## src/rtl/pwr_pkg.sv

```systemverilog
// Shared state encodings, counter width and per-state output decode for the
// power-domain wake scheduler.
package pwr_pkg;

   localparam int unsigned CNT_W                 = 8;
   localparam int unsigned DEFAULT_THERMAL_LIMIT = 85;

   localparam logic [2:0] ST_OFF    = 3'd0;
   localparam logic [2:0] ST_WAIT   = 3'd1;
   localparam logic [2:0] ST_PWR_UP = 3'd2;
   localparam logic [2:0] ST_CLK_ON = 3'd3;
   localparam logic [2:0] ST_ON     = 3'd4;
   localparam logic [2:0] ST_ISO    = 3'd5;

   typedef enum logic [2:0] {
      PWR_OFF    = ST_OFF,
      PWR_WAIT   = ST_WAIT,
      PWR_PWR_UP = ST_PWR_UP,
      PWR_CLK_ON = ST_CLK_ON,
      PWR_ON     = ST_ON,
      PWR_ISO    = ST_ISO
   } pwr_state_e;

   function automatic logic st_power(input logic [2:0] s);
      return (s == ST_PWR_UP) || (s == ST_CLK_ON) || (s == ST_ON) || (s == ST_ISO);
   endfunction

   function automatic logic st_clock(input logic [2:0] s);
      return (s == ST_CLK_ON) || (s == ST_ON);
   endfunction

   function automatic logic st_iso(input logic [2:0] s);
      return (s != ST_ON);
   endfunction

   function automatic logic st_ready(input logic [2:0] s);
      return (s == ST_ON);
   endfunction

   function automatic logic st_inflight(input logic [2:0] s);
      return (s == ST_PWR_UP) || (s == ST_CLK_ON);
   endfunction

   function automatic logic st_busy(input logic [2:0] s);
      return (s == ST_WAIT) || (s == ST_PWR_UP) || (s == ST_CLK_ON) || (s == ST_ISO);
   endfunction

endpackage

```

## src/rtl/pwr_rr_arbiter.sv

```systemverilog
// N-way round-robin arbiter: one-hot grant when enabled; the pointer moves to
// winner+1 only when a grant is actually issued.
module pwr_rr_arbiter #(
   parameter int unsigned N = 16
) (
   input  logic         clk,
   input  logic         reset,
   input  logic         en_i,
   input  logic [N-1:0] req_i,
   output logic [N-1:0] grant_o
);

   localparam int unsigned PW = (N > 1) ? $clog2(N) : 1;

   logic [PW-1:0] ptr_q, ptr_d;
   logic [PW-1:0] win;
   logic          found;

   always_comb begin
      found   = 1'b0;
      win     = '0;
      grant_o = '0;
      for (int unsigned i = 0; i < N; i++) begin
         int unsigned idx;
         idx = (32'(ptr_q) + i) % N;
         if (!found && req_i[idx]) begin
            found = 1'b1;
            win   = PW'(idx);
         end
      end
      if (en_i && found) begin
         grant_o[win] = 1'b1;
      end
   end

   always_comb begin
      ptr_d = ptr_q;
      if (en_i && found) begin
         ptr_d = (32'(win) == N - 1) ? '0 : win + PW'(1);
      end
   end

   always_ff @(posedge clk) begin
      if (reset) begin
         ptr_q <= '0;
      end else begin
         ptr_q <= ptr_d;
      end
   end

endmodule

```

## src/rtl/power_domain_wake_scheduler.sv

```systemverilog
// Per-domain power sequencing FSMs with a round-robin wake arbiter bounding
// concurrent power-ups. Optional thermal throttle: PWR_SCHED_THERMAL_THROTTLE_EN.
module power_domain_wake_scheduler
   import pwr_pkg::*;
#(
   parameter int unsigned NUM_DOMAINS         = 16,
   parameter int unsigned MAX_CONCURRENT_WAKE = 2,
   parameter int unsigned SETTLE_CYCLES       = 8,
   parameter int unsigned ISO_CYCLES          = 2
`ifdef PWR_SCHED_THERMAL_THROTTLE_EN
   ,parameter int unsigned THERMAL_LIMIT      = DEFAULT_THERMAL_LIMIT
`endif
) (
   input  logic                               clk,
   input  logic                               reset,
   input  logic [NUM_DOMAINS-1:0]             wake_req,
   input  logic [NUM_DOMAINS-1:0]             sleep_req,
   input  logic                               dvfs_busy,
`ifdef PWR_SCHED_THERMAL_THROTTLE_EN
   input  logic [7:0]                         temperature,
`endif
   output logic [NUM_DOMAINS-1:0]             domain_power_enable,
   output logic [NUM_DOMAINS-1:0]             domain_clock_enable,
   output logic [NUM_DOMAINS-1:0]             domain_iso_enable,
   output logic [NUM_DOMAINS-1:0]             domain_ready,
   output logic [$clog2(NUM_DOMAINS+1)-1:0]   inflight_count,
   output logic                               busy
);

   localparam int unsigned N  = NUM_DOMAINS;
   localparam int unsigned CW = $clog2(NUM_DOMAINS + 1);

   logic [2:0]       state_q [N];
   logic [2:0]       state_d [N];
   logic [CNT_W-1:0] cnt_q   [N];
   logic [CNT_W-1:0] cnt_d   [N];

   logic [N-1:0]  power_q, power_d;
   logic [N-1:0]  clock_q, clock_d;
   logic [N-1:0]  iso_q,   iso_d;
   logic [N-1:0]  ready_q, ready_d;
   logic [CW-1:0] inflight_q, inflight_d;
   logic          busy_q, busy_d;

   logic [CW-1:0] limit;
   logic          grant_en;
   logic [N-1:0]  arb_req;
   logic [N-1:0]  arb_gnt;

`ifdef PWR_SCHED_THERMAL_THROTTLE_EN
   always_comb begin
      limit = (temperature >= 8'(THERMAL_LIMIT)) ? CW'(1) : CW'(MAX_CONCURRENT_WAKE);
   end
`else
   always_comb begin
      limit = CW'(MAX_CONCURRENT_WAKE);
   end
`endif

   // inflight_q mirrors the current registered state, so a slot freed by a
   // domain leaving CLK_ON becomes grantable one cycle later.
   assign grant_en = !dvfs_busy && (inflight_q < limit);

   // A WAIT domain that is cancelling this cycle must not consume the grant.
   always_comb begin
      for (int unsigned i = 0; i < N; i++) begin
         arb_req[i] = (state_q[i] == ST_WAIT) && !sleep_req[i];
      end
   end

   pwr_rr_arbiter #(
      .N (N)
   ) u_arb (
      .clk     (clk),
      .reset   (reset),
      .en_i    (grant_en),
      .req_i   (arb_req),
      .grant_o (arb_gnt)
   );

   always_comb begin
      for (int unsigned i = 0; i < N; i++) begin
         state_d[i] = state_q[i];
         cnt_d[i]   = '0;
         case (state_q[i])
            ST_OFF: begin
               if (wake_req[i]) state_d[i] = ST_WAIT;
            end
            ST_WAIT: begin
               if (sleep_req[i])    state_d[i] = ST_OFF;
               else if (arb_gnt[i]) state_d[i] = ST_PWR_UP;
            end
            ST_PWR_UP: begin
               if (cnt_q[i] == CNT_W'(SETTLE_CYCLES - 1)) state_d[i] = ST_CLK_ON;
               else                                       cnt_d[i]   = cnt_q[i] + CNT_W'(1);
            end
            ST_CLK_ON: begin
               state_d[i] = ST_ON;
            end
            ST_ON: begin
               if (sleep_req[i] && !wake_req[i]) state_d[i] = ST_ISO;
            end
            ST_ISO: begin
               if (cnt_q[i] == CNT_W'(ISO_CYCLES - 1)) state_d[i] = ST_OFF;
               else                                    cnt_d[i]   = cnt_q[i] + CNT_W'(1);
            end
            default: begin
               state_d[i] = ST_OFF;
            end
         endcase
      end
   end

   // Outputs are registered from next state so they change on the same edge as the state.
   always_comb begin
      power_d    = '0;
      clock_d    = '0;
      iso_d      = '0;
      ready_d    = '0;
      inflight_d = '0;
      busy_d     = 1'b0;
      for (int unsigned i = 0; i < N; i++) begin
         power_d[i] = st_power(state_d[i]);
         clock_d[i] = st_clock(state_d[i]);
         iso_d[i]   = st_iso(state_d[i]);
         ready_d[i] = st_ready(state_d[i]);
         inflight_d = inflight_d + CW'(st_inflight(state_d[i]));
         busy_d     = busy_d | st_busy(state_d[i]);
      end
   end

   always_ff @(posedge clk) begin
      if (reset) begin
         for (int unsigned i = 0; i < N; i++) begin
            state_q[i] <= ST_ON;
            cnt_q[i]   <= '0;
         end
         power_q    <= '1;
         clock_q    <= '1;
         iso_q      <= '0;
         ready_q    <= '1;
         inflight_q <= '0;
         busy_q     <= 1'b0;
      end else begin
         for (int unsigned i = 0; i < N; i++) begin
            state_q[i] <= state_d[i];
            cnt_q[i]   <= cnt_d[i];
         end
         power_q    <= power_d;
         clock_q    <= clock_d;
         iso_q      <= iso_d;
         ready_q    <= ready_d;
         inflight_q <= inflight_d;
         busy_q     <= busy_d;
      end
   end

   assign domain_power_enable = power_q;
   assign domain_clock_enable = clock_q;
   assign domain_iso_enable   = iso_q;
   assign domain_ready        = ready_q;
   assign inflight_count      = inflight_q;
   assign busy                = busy_q;

endmodule

```

## config.mk

```make
export PLATFORM = ihp-sg13g2
export DESIGN_NAME = power_domain_wake_scheduler
export DESIGN_NICKNAME = d
export VERILOG_FILES = /design/src/rtl/pwr_pkg.sv /design/src/rtl/pwr_rr_arbiter.sv /design/src/rtl/power_domain_wake_scheduler.sv
export SDC_FILE = /design/constraint.sdc
export NUM_CORES = 1
export LEC_CHECK = 0
export BUFFER_PORTS_ARGS = -buffer_cell sg13g2_buf_2
export CORE_MARGIN = 20
export CORE_UTILIZATION = 45
export CTS_CLUSTER_SIZE = 7
export DETAILED_ROUTE_END_ITERATION = 16
export PLACE_DENSITY_LB_ADDON = 0.25
export SETUP_SLACK_MARGIN = 0.3
export SLEW_MARGIN = 15
export SYNTH_ARGS = -nofsm -noshare
export SYNTH_HDL_FRONTEND = slang
export SYNTH_SLANG_ARGS = --single-unit
```

## constraint.sdc

```tcl
create_clock -name clk -period 4.2 [get_ports clk]
set_input_delay 0.63 -clock clk [delete_from_list [all_inputs] [get_ports clk]]
set_output_delay 0.63 -clock clk [all_outputs]
set_load 0.01 [all_outputs]
```

==> results of run 1 <==
-- flip-flops by register name, summed over array words and instances, names as in the netlist --
signal               count
domain_ready            16
domain_power_enable     16
inflight_count           5
domain_clock_enable     16
domain_iso_enable       16
state_q                 48
busy                     1
cnt_q                  128
u_arb.ptr_q              4
-- critical path, cell delays in order --
cell and delay, ns:
buf_2 0.07, nor2_1 0.08, buf_1 0.09, nand3_1 0.14, mux4_1 0.29, mux4_1 0.24, nand3_1 0.07, or3_1 0.14
or3_1 0.13, nand4_1 0.15, a221oi_1 0.23, buf_2 0.14, buf_1 0.10, and2_1 0.16, a21oi_2 0.10, buf_1 0.11
o21ai_1 0.12, and2_1 0.14, xnor2_1 0.11, xnor2_1 0.15, xor2_1 0.17, xor2_1 0.17, buf_2 0.11, a221oi_1 0.08
o21ai_1 0.12, and4_1 0.16
-- worst paths after layout --
check | from | end | slack [ns] | cells past startpoint
max | sleep_req[8] | inflight_count[3]$_SDFF_PP0_ | 0.19 | 26
min | cnt_q[1][3]$_SDFF_PP0_ | cnt_q[1][3]$_SDFF_PP0_ | 0.30 | 2
max reg2reg | u_arb.ptr_q[0]$_SDFFE_PP0P_ | inflight_count[3]$_SDFF_PP0_ | 0.22 | 25
min reg2reg | cnt_q[1][3]$_SDFF_PP0_ | cnt_q[1][3]$_SDFF_PP0_ | 0.30 | 2
-- layer usage --
metal / up-vias / GRT usage / part of all wire
Metal4: 26 / 0.00353 / 0.053
Metal2: 6193 / 0.211 / 0.50
Metal1: 7192 / - / -
Metal5: - / 0 / 0.0042
Metal3: 506 / 0.142 / 0.44
-- area by class of cell --
type	count	area share
multi-input cells	1319	0.413
tie cells	250	0.0542
clock inverters	1	0.000217
repair buffers	381	0.0934
clock buffers	49	0.0605
inverters	75	0.0128
flip-flops and latches	250	0.366
-- placed cells by master (no fill, tap or decap), types with 4 or more instances in the layout --
cell type  Yosys  layout
or4_1          6       6
and4_1        16      16
or2_1         13      13
nand4_1       62      62
and2_1        68      67
inv_2          8       9
o21ai_1       71      71
inv_1         67      66
nand3_1       85      85
a21oi_1       97      93
a221oi_1      29      29
mux4_1        29      29
nand2b_1      43      43
or3_1         23      23
nor3_2         4       4
buf_16         3      40
nand3b_1      16      16
buf_4         37       7
nor4_2         5       6
nor2_2         5       7
xnor2_1       51      51
nor2b_2        4       5
buf_1        161     233
buf_8         15      13
buf_2         49     137
a22oi_1       30      30
nor2_1       240     238
nand2_1      158     156
nor2b_1       38      37
a21oi_2        4       8
dfrbpq_1     250     247
and3_1        23      20
xor2_1        67      67
a21o_1        32      32
nor3_1        57      57
mux2_1         9       9
nor4_1        32      31
tiehi          1     250
-- power groups by stage --
| stage | combinational, mW | sequential (mW) | clock (mW) |
|---|---|---|---|
| floorplan | 1.81 | 3.73 | 0 |
| global placement | 2.37 | 3.76 | 0 |
| detailed placement | 2.39 | 3.76 | 0 |
| CTS | 2.46 | 3.74 | 2.33 |
| global route | 2.82 | 3.77 | 2.42 |
| finish | 2.58 | 3.75 | 2.30 |
-- repair_timing --
action                                  in CTS  in global routing
cloned                                       0                  0
endpoints found under the setup margin       5                  6
gates resized for setup                     17                 29
setup buffers                               20                 35
pin swaps                                   24                 55
endpoints found under the hold margin        0                  0
-- kinds of logic (layout without fill, tap and decap cells) --
| family | count (synthesis) | in the layout |
|---|---|---|
| AND/OR/NAND/NOR | 900 | 900 |
| buffers and inverters | 340 | 506 |
| AO/OA/AOI/OAI | 263 | 263 |
| flip-flops | 250 | 250 |
| XOR/XNOR | 118 | 118 |
| multiplexers | 38 | 38 |
| other | 1 | 250 |
==> metrics.cfg, run 1 <==
[global_routing]
grt_max_degree=9
grt_pass1_wl_um=89600
track_usage=0.0875
grt_overflow=0
grt_pass1_vias=13300
antenna_found_initial=0

[finish]
area_growth_pct=15.1
final_util=0.529
layout.nets=2357
diodes=0
final_cells=2325
final_area_mm2=0.0335
regArea_mm2=0.0123
fillers=3619
multi_input_area_mm2=0.0138
drive_gt1_frac=0.107

[routing]
wl_metal4_um=3130
wl_per_cell_um=25.4
wirelength_um=59000
wl_metal3_um=25900
dr.pass1.iters=5
ant_nets=0
via_per_inst=5.99
wl_metal2_um=29700
post-route-drc-count=0
drt_iter0_markers=812
num_vias=13900

[yosys]
synthXorXnorAreaFrac=0.0588
postSynthAreaPerCell_um2=15.2
yosysMostFrequentCell=dfrbpq_1
yosys.area_share.simple=0.277
synth.area.mux_share=0.0436
synth_comb_area_leader=simple AND/OR/NAND/NOR gates
synth_warnings=1
synthTopCellsByCount=250 x dfrbpq_1, 240 x nor2_1, 161 x buf_1
synth_area_leader_cell=dfrbpq_1
synth_area_mm2=0.0291
syn_inst=1910
synth.top_cell.area_share=0.421
synthFlopType=dfrbpq_1
ys_ff_latch=250
synth_cell_types=40
ys_top_cells_by_area=dfrbpq_1 42%, nor2_1 6.0%, buf_1 4.0%
synth_compound_area_frac=0.0940
ys_seq_area_frac=0.421

[die]
io_pins=105
rows=66
die-area_mm2=0.0866
start_util=0.460
core-area_mm2=0.0633
die_y_um=294
dieWidth_um=294
nWellTaps=0

[critical_path]
critical_path_arrival_ns=4.21
startpoint_type=input port
worstPathRequired_ns=4.40
end_kind=flip-flop
cp_max_fo=3
criticalPathCategory=input port to flip-flop

[pwr]
ir_worst_vdd_uv=3910
total_power_mw=8.62
p_leak_nw=2030
switching_power_mw=2.33
switching_share=0.271
clockPowerShare=0.266
comb_power_share=0.299
power.share.sequential=0.434
power_density_mw_per_mm2=257
p_int_mw=6.29

[clock_network]
postCtsHoldBufs=0
clk_path_buf_depth=3
cts_buffers=45
tritoncts=built
cts_root_buffer=buf_8
worstSkewPairLatency_ns=0.32
cts_sinks=250
path_clk_slew_ns=0.02
h-tree-depth=3

[timing]
setup_viol=0
hold_slack_ns=0.301
max_freq_mhz=250
relSlewSlack=0.838
rsz0062_at_grt=true
finalCritPeriodShare=0.954
finClkSkew_ns=0.0212
fin_ws_ns=0.193
post-route-min-period_ns=4.01
fin_setup_tns_ns=0
hold_violations=0
worst_pin_slew_ns=0.407
slew_viol_final=0
drv_fanout=0

[hold_path]
min_path_type=flip-flop to flip-flop

[placed_design]
gp_congestion=0.555
place_ws_ns=-0.136
hpwlAfterDp_um=47000
portBuffers=104
dp.cells=2220
place_area_mm2=0.0309

[run]
cap_violations=0

[outcome]
outcome=complete, no violations

(Power assumes the default switching activity.)
==> inputs of run 2 (changes only) <==
--- a/config.mk
+++ b/config.mk
@@ -15,4 +15,5 @@
 export SLEW_MARGIN = 15
 export SYNTH_ARGS = -nofsm -noshare
 export SYNTH_HDL_FRONTEND = slang
+export SYNTH_HIERARCHICAL = 1
 export SYNTH_SLANG_ARGS = --single-unit
==> run 2 against run 1 <==
  * The run now ends with negative setup slack unresolved
  * Clock power hardly changed
  * Clock skew decreased by 0.0015 ns
  * Register-to-register slack got worse by 0.47 ns
  * Sequential power is 8.3% lower
  * Global-route usage increased by 0.33 points
  * Synthesized cell count down 9.1%
  * Worst hold slack lost 0.018 ns
  * Die area decreased by 5.8%
  * Sequential cell count did not move
  * Maximum frequency decreased by 12%
  * Critical path depth up 7
==> metrics.cfg, run 2 <==
[routing]
post-route-drc-count=0  ; unchanged
dr.pass1.iters=5  ; unchanged
wl_metal4_um=3310  ; was 3130 um
drt_iter0_markers=954  ; was 812
via_per_inst=5.72  ; was 5.99
top_layer_used=Metal5  ; unchanged
ant_nets=0  ; unchanged
num_vias=14300  ; was 13900
wl_metal2_um=30900  ; was 29700 um
wl_metal3_um=23600  ; was 25900 um
wl_per_cell_um=23.2  ; was 25.4 um
wirelength_um=57900  ; was 59000 um

[die]
die_y_um=286  ; was 294 um
nWellTaps=0  ; unchanged
die-area_mm2=0.0816  ; was 0.0866 mm2
rows=64  ; was 66
start_util=0.458  ; was 0.460
core-area_mm2=0.0593  ; was 0.0633 mm2
io_pins=105  ; unchanged
dieWidth_um=286  ; was 294 um

[clock_network]
cts_root_buffer=buf_8  ; unchanged
path_clk_slew_ns=0.02  ; about the same
postCtsHoldBufs=0  ; unchanged
h-tree-depth=3  ; unchanged
worstSkewPairLatency_ns=0.32  ; about the same
tritoncts=built  ; unchanged
cts_buffers=45  ; unchanged
clk_path_buf_depth=3  ; unchanged
cts_sinks=250  ; unchanged

[yosys]
synth.area.mux_share=0.0546  ; was 0.0436
synth_comb_area_leader=simple AND/OR/NAND/NOR gates  ; unchanged
ys_seq_area_frac=0.451  ; was 0.421
synthXorXnorAreaFrac=0.0625  ; was 0.0588
syn_inst=1737  ; was 1910
ys_ff_latch=250  ; unchanged
yosys.area_share.simple=0.292  ; was 0.277
synth_warnings=4  ; was 1
synthFlopType=dfrbpq_1  ; unchanged
synth_area_leader_cell=dfrbpq_1  ; unchanged
synth.top_cell.area_share=0.451  ; was 0.421
synth_cell_types=39  ; was 40
yosysMostFrequentCell=dfrbpq_1  ; unchanged
synth_area_mm2=0.0272  ; was 0.0291 mm2
synthTopCellsByCount=250 x dfrbpq_1, 240 x nor2_1, 157 x nand2_1  ; was 250 x dfrbpq_1, 240 x nor2_1, 161 x buf_1
synth_compound_area_frac=0.0852  ; was 0.0940
postSynthAreaPerCell_um2=15.6  ; was 15.2 um2
ys_top_cells_by_area=dfrbpq_1 45%, nor2_1 6.4%, nand2_1 4.2%  ; was dfrbpq_1 42%, nor2_1 6.0%, buf_1 4.0%

[hold_path]
min_to=cnt_q[0][48]$_SDFF_PP0_  ; was cnt_q[1][3]$_SDFF_PP0_
min_path_type=flip-flop to flip-flop  ; unchanged
min_from=cnt_q[0][48]$_SDFF_PP0_  ; was cnt_q[1][3]$_SDFF_PP0_
holdPathStages=1  ; was 2

[pwr]
power_density_mw_per_mm2=193  ; was 257 mW/mm2
p_leak_nw=1710  ; was 2030 nW
total_power_mw=6.74  ; was 8.62 mW
ir_worst_vdd_uv=5520  ; was 3910 uV

[timing]
hold_violations=0  ; unchanged
drv_fanout=0  ; unchanged
hold_slack_ns=0.283  ; was 0.301 ns
slew_viol_final=0  ; unchanged
worst_pin_slew_ns=0.382  ; was 0.407 ns
setup_viol=5  ; was 0
fin_ws_ns=-0.367  ; was 0.193 ns
finalCritPeriodShare=1.09  ; was 0.954
relSlewSlack=0.848  ; was 0.838
post-route-min-period_ns=4.57  ; was 4.01 ns
finClkSkew_ns=0.0197  ; was 0.0212 ns
rsz0062_at_grt=true  ; unchanged
max_freq_mhz=219  ; was 250 MHz

[placed_design]
hpwlAfterDp_um=46000  ; was 47000 um
gp_congestion=0.542  ; was 0.555
portBuffers=104  ; unchanged

[critical_path]
rrSetupSlack_ns=-0.25  ; was 0.22 ns
crit_slowest_cell=mux4_1  ; unchanged
crit_path_frequent_cell=buf_1
rr_worst_depth=31  ; was 25
criticalPathCategory=input port to flip-flop  ; unchanged
cp_max_fo=4  ; was 3
critical_path_arrival_ns=4.75  ; was 4.21 ns
reg2reg_to=inflight_count[2]$_SDFF_PP0_  ; was inflight_count[3]$_SDFF_PP0_
critPathBufInv=9  ; was 6
end_kind=flip-flop  ; unchanged
critPathTopFamily=compound AO/OA/AOI/OAI gates  ; was simple AND/OR/NAND/NOR gates
r2r-start=state_q[1][6]$_SDFF_PP0_  ; was u_arb.ptr_q[0]$_SDFFE_PP0P_
startpoint_type=input port  ; unchanged
critPathMaxStageDelay_ns=0.20  ; was 0.29 ns
worstPathRequired_ns=4.39  ; was 4.40 ns

[finish]
layout_common_cells=370 x buf_1, 250 x dfrbpq_1, 250 x tiehi  ; was 250 x tiehi, 247 x dfrbpq_1, 238 x nor2_1
top_regs=cnt_q: 128 flops, state_q: 48 flops  ; unchanged
layout.nets=2529  ; was 2357
largest-register=cnt_q  ; unchanged
diodes=0  ; unchanged
fillers=3200  ; was 3619
final_util=0.589  ; was 0.529
largest_reg_flops=128  ; unchanged
drive_gt1_frac=0.119  ; was 0.107
area_growth_pct=28.6  ; was 15.1%
layout_commonest_cell=buf_1  ; was tiehi

[global_routing]
grt_max_degree=9  ; unchanged
track_usage=0.0907  ; was 0.0875
grt_overflow=0  ; unchanged
antenna_found_initial=0  ; unchanged
grt_pass1_vias=13700  ; was 13300
grt_pass1_wl_um=88800  ; was 89600 um

[outcome]
failed_checks=negative setup slack
outcome=finished with violations  ; was complete, no violations

[run]
cap_violations=0  ; unchanged

==> run 2: layout make-up <==
type | instances | area (um2) | area share
Clock buffer | 49 | 2030 | 0.0580
Clock inverter | 1 | 7.26 | 0.000208
Inverter | 97 | 532 | 0.0152
Multi-Input combinational cell | 1297 | 13700 | 0.392
Sequential cell | 250 | 12200 | 0.350
Tie cell | 250 | 1810 | 0.0519
Timing Repair Buffer | 553 | 4620 | 0.132
==> run 2: how the worst max path moves through the flow <==
stage,start,endpoint,slack (ns),depth (start not counted)
after floorplan,sleep_req[8],inflight_count[3]$_SDFF_PP0_,-0.21,27
after global placement,sleep_req[11],inflight_count[3]$_SDFF_PP0_,-0.57,29
final,sleep_req[6],inflight_count[2]$_SDFF_PP0_,-0.37,33
after CTS,sleep_req[8],inflight_count[2]$_SDFF_PP0_,-0.26,30
after detailed placement,sleep_req[11],inflight_count[2]$_SDFF_PP0_,-0.70,31
after global routing,sleep_req[6],inflight_count[3]$_SDFF_PP0_,-0.56,34
==> run 2: routing by layer <==
| metal | track usage | vias up |
|---|---|---|
| Metal4 | 0.00514 | 6 |
| Metal2 | 0.234 | 6342 |
| Metal3 | 0.134 | 499 |
| Metal1 | - | 7434 |
| Metal5 | 0 | - |
==> run 2: power breakdown <==
part	switching (mW)	internal, mW
Combinational	0.537	0.464
Sequential	0.0446	3.40
Clock	0.754	1.53
==> run 2: cell families (layout without fill, tap and decap cells) <==
| group | after synthesis | after routing |
|---|---|---|
| other | 2 | 250 |
| buffers and inverters | 188 | 700 |
| flip-flops | 250 | 250 |
| multiplexers | 62 | 62 |
| AND/OR/NAND/NOR | 892 | 892 |
| XOR/XNOR | 117 | 117 |
| AO/OA/AOI/OAI | 226 | 226 |
==> run 2: worst reg2reg max path, delay by kind of cell, from the launching register on <==
| family | cells | stage delay [ns] |
|---|---|---|
| AOI/OAI and AO/OA | 7 | 1.03 |
| xor gates and xnor gates | 6 | 0.87 |
| buffers and inverters | 7 | 0.62 |
| DFF | 1 | 0.19 |
| muxes | 2 | 0.29 |
| and+or+nand+nor | 9 | 1.33 |
==> run 2: metrics by stage <==
stage | worst slack (ns) | setup TNS, ns | instances | instance area (um2)
after floorplan | -0.214 | -0.421 | 1985 | 29000
after global placement | -0.565 | -2.68 | 2368 | 31900
after detailed placement | -0.702 | -3.24 | 2368 | 31900
after CTS | -0.259 | -0.851 | 2468 | 34500
after global routing | -0.556 | -2.75 | 2497 | 34900
final | -0.367 | -1.44 | 2497 | 34900
==> run 2: repair_timing <==
| item | in CTS | in global routing |
|---|---|---|
| setup buffers | 50 | 29 |
| cloned | 0 | 0 |
| endpoints found under the setup margin | 6 | 13 |
| gates resized for setup | 29 | 43 |
| pin swaps | 35 | 52 |
==> inputs of run 3 (changes only) <==
--- a/config.mk
+++ b/config.mk
@@ -10,7 +10,7 @@
 export CORE_UTILIZATION = 45
 export CTS_CLUSTER_SIZE = 7
 export DETAILED_ROUTE_END_ITERATION = 16
-export PLACE_DENSITY_LB_ADDON = 0.25
+export PLACE_DENSITY = 0.66
 export SETUP_SLACK_MARGIN = 0.3
 export SLEW_MARGIN = 15
 export SYNTH_ARGS = -nofsm -noshare
==> run 3 against run 2 <==
  * The run still ends with negative setup slack unresolved
  * Design area up 1.5%
  * Worst hold slack better by 0.0022 ns
  * Worst setup slack improved by 0.11 ns
  * Sequential power barely moved
  * Maximum frequency grew 2.6%
  * Non-clock buffer count up 52
  * Combinational power about the same
  * Register-to-register slack better by 0.08 ns
==> metrics.cfg, run 3 (synthesized netlist as in run 2, its figures left out) <==
[die]
io_pins=105  ; unchanged
rows=64  ; unchanged
start_util=0.458  ; unchanged
die-area_mm2=0.0816  ; unchanged
core-area_mm2=0.0593  ; unchanged
die_y_um=286  ; unchanged
nWellTaps=0  ; unchanged
dieWidth_um=286  ; unchanged

[finish]
fillers=3225  ; was 3200
top_regs=cnt_q: 128 flops, state_q: 48 flops  ; unchanged
layout_commonest_cell=buf_1  ; unchanged
layout_common_cells=419 x buf_1, 250 x dfrbpq_1, 250 x tiehi  ; was 370 x buf_1, 250 x dfrbpq_1, 250 x tiehi
final_util=0.598  ; was 0.589
area_growth_pct=30.6  ; was 28.6%
diodes=0  ; unchanged
largest_reg_flops=128  ; unchanged
drive_gt1_frac=0.125  ; was 0.119
largest-register=cnt_q  ; unchanged
layout.nets=2581  ; was 2529

[outcome]
outcome=finished with violations  ; unchanged
failed_checks=negative setup slack  ; unchanged

[global_routing]
grt_overflow=0  ; unchanged
track_usage=0.0947  ; was 0.0907
grt_pass1_vias=14300  ; was 13700
antenna_found_initial=0  ; unchanged
grt_max_degree=9  ; unchanged
grt_pass1_wl_um=92500  ; was 88800 um

[timing]
worst_pin_slew_ns=0.422  ; was 0.382 ns
post-route-min-period_ns=4.45  ; was 4.57 ns
setup_viol=7  ; was 5
relSlewSlack=0.832  ; was 0.848
hold_violations=0  ; unchanged
drv_fanout=0  ; unchanged
fin_setup_tns_ns=-1.22  ; was -1.44 ns
finClkSkew_ns=0.0165  ; was 0.0197 ns
slew_viol_final=0  ; unchanged
finalCritPeriodShare=1.06  ; was 1.09
rsz0062_at_grt=true  ; unchanged
max_freq_mhz=225  ; was 219 MHz
fin_ws_ns=-0.253  ; was -0.367 ns

[clock_network]
postCtsHoldBufs=0  ; unchanged
tritoncts=built  ; unchanged
clk_path_buf_depth=3  ; unchanged
cts_sinks=250  ; unchanged
path_clk_slew_ns=0.02  ; about the same
cts_root_buffer=buf_8  ; unchanged
worstSkewPairLatency_ns=0.31  ; was 0.32 ns
h-tree-depth=3  ; unchanged
cts_buffers=45  ; unchanged

[critical_path]
crit_path_frequent_cell=buf_1  ; unchanged
critPathMaxStageDelay_ns=0.18  ; was 0.20 ns
end_kind=flip-flop  ; unchanged
cp_max_fo=6  ; was 4
crit_slowest_cell=a221oi_1  ; was mux4_1
worstPathRequired_ns=4.37  ; was 4.39 ns
critical_path_arrival_ns=4.63  ; was 4.75 ns
criticalPathCategory=input port to flip-flop  ; unchanged
startpoint_type=input port  ; unchanged

[routing]
post-route-drc-count=0  ; unchanged
num_vias=14600  ; was 14300
dr.pass1.iters=5  ; unchanged
via_per_inst=5.72  ; about the same
drt_iter0_markers=1023  ; was 954
wirelength_um=59900  ; was 57900 um
ant_nets=0  ; unchanged
wl_per_cell_um=23.5  ; was 23.2 um

[hold_path]
min_path_type=flip-flop to flip-flop  ; unchanged

[placed_design]
portBuffers=104  ; unchanged
hpwlAfterDp_um=46300  ; was 46000 um
gp_congestion=0.527  ; was 0.542

[pwr]
power_density_mw_per_mm2=191  ; was 193 mW/mm2
p_leak_nw=1680  ; was 1710 nW
ir_worst_vdd_uv=3060  ; was 5520 uV

[run]
cap_violations=0  ; unchanged

[run 3: power breakdown]
group	internal (mW)	switching [mW]	total, mW
Combinational	0.473	0.555	1.03
Sequential	3.40	0.0449	3.44
Clock	1.54	0.756	2.29
Total	5.41	1.36	6.77
[run 3: layout make-up]
type / count / area, um2 / area share
Multi-Input combinational cell: 1297 / 13800 / 0.389
Sequential cell: 250 / 12200 / 0.345
Timing Repair Buffer: 605 / 5050 / 0.142
Clock buffer: 49 / 2030 / 0.0571
Tie cell: 250 / 1810 / 0.0511
Inverter: 97 / 530 / 0.0149
Clock inverter: 1 / 7.26 / 0.000205
[run 3: timing repair]
action / CTS / global route
setup endpoints to repair: 6 / 18
setup buffers: 109 / 23
pin swaps: 62 / 36
gates resized for setup: 78 / 20
[run 3: path summary, 6_finish.rpt]
| kind | startpoint | to | slack [ns] | depth (start not counted) |
|---|---|---|---|---|
| min | cnt_q[0][48]$_SDFF_PP0_ | cnt_q[0][48]$_SDFF_PP0_ | 0.29 | 1 |
| min reg2reg | cnt_q[0][48]$_SDFF_PP0_ | cnt_q[0][48]$_SDFF_PP0_ | 0.29 | 1 |
| max reg2reg | u_arb/ptr_q[0]$_SDFFE_PP0P_ | inflight_count[1]$_SDFF_PP0_ | -0.17 | 36 |
| max | sleep_req[8] | inflight_count[1]$_SDFF_PP0_ | -0.25 | 39 |
[run 3: critical path: cells and delay by family]
family                 cells  cell delay, ns
buffers and inverters     16            1.40
XOR/XNOR                   2            0.27
AO/OA/AOI/OAI              6            0.87
AND/OR/NAND/NOR           14            1.34
multiplexers               1            0.13
[run 3: routing by layer]
| layer | up-vias | wire, um | global-route usage | part of all wire |
|---|---|---|---|---|
| Metal3 | 577 | 24300 | 0.140 | 0.41 |
| Metal4 | 6 | 4210 | 0.00906 | 0.070 |
| Metal2 | 6458 | 31300 | 0.241 | 0.52 |
| Metal5 | - | 21 | 0 | 0.00035 |
| Metal1 | 7544 | - | - | - |
[run 3: through the flow]
step           hold slack [ns]  total power, mW  instance area [um2]  cells  setup WS [ns]
5_1_grt                  0.304             6.99                35500   2549         -0.522
6_report                 0.285             6.77                35500   2549         -0.253
2_1_floorplan            0.257             4.08                29000   1985         -0.214
4_1_cts                  0.284             6.77                35200   2526        -0.0357
3_3_place_gp             0.267             4.42                31900   2367         -0.482
3_5_place_dp             0.276             4.43                31900   2367         -0.645
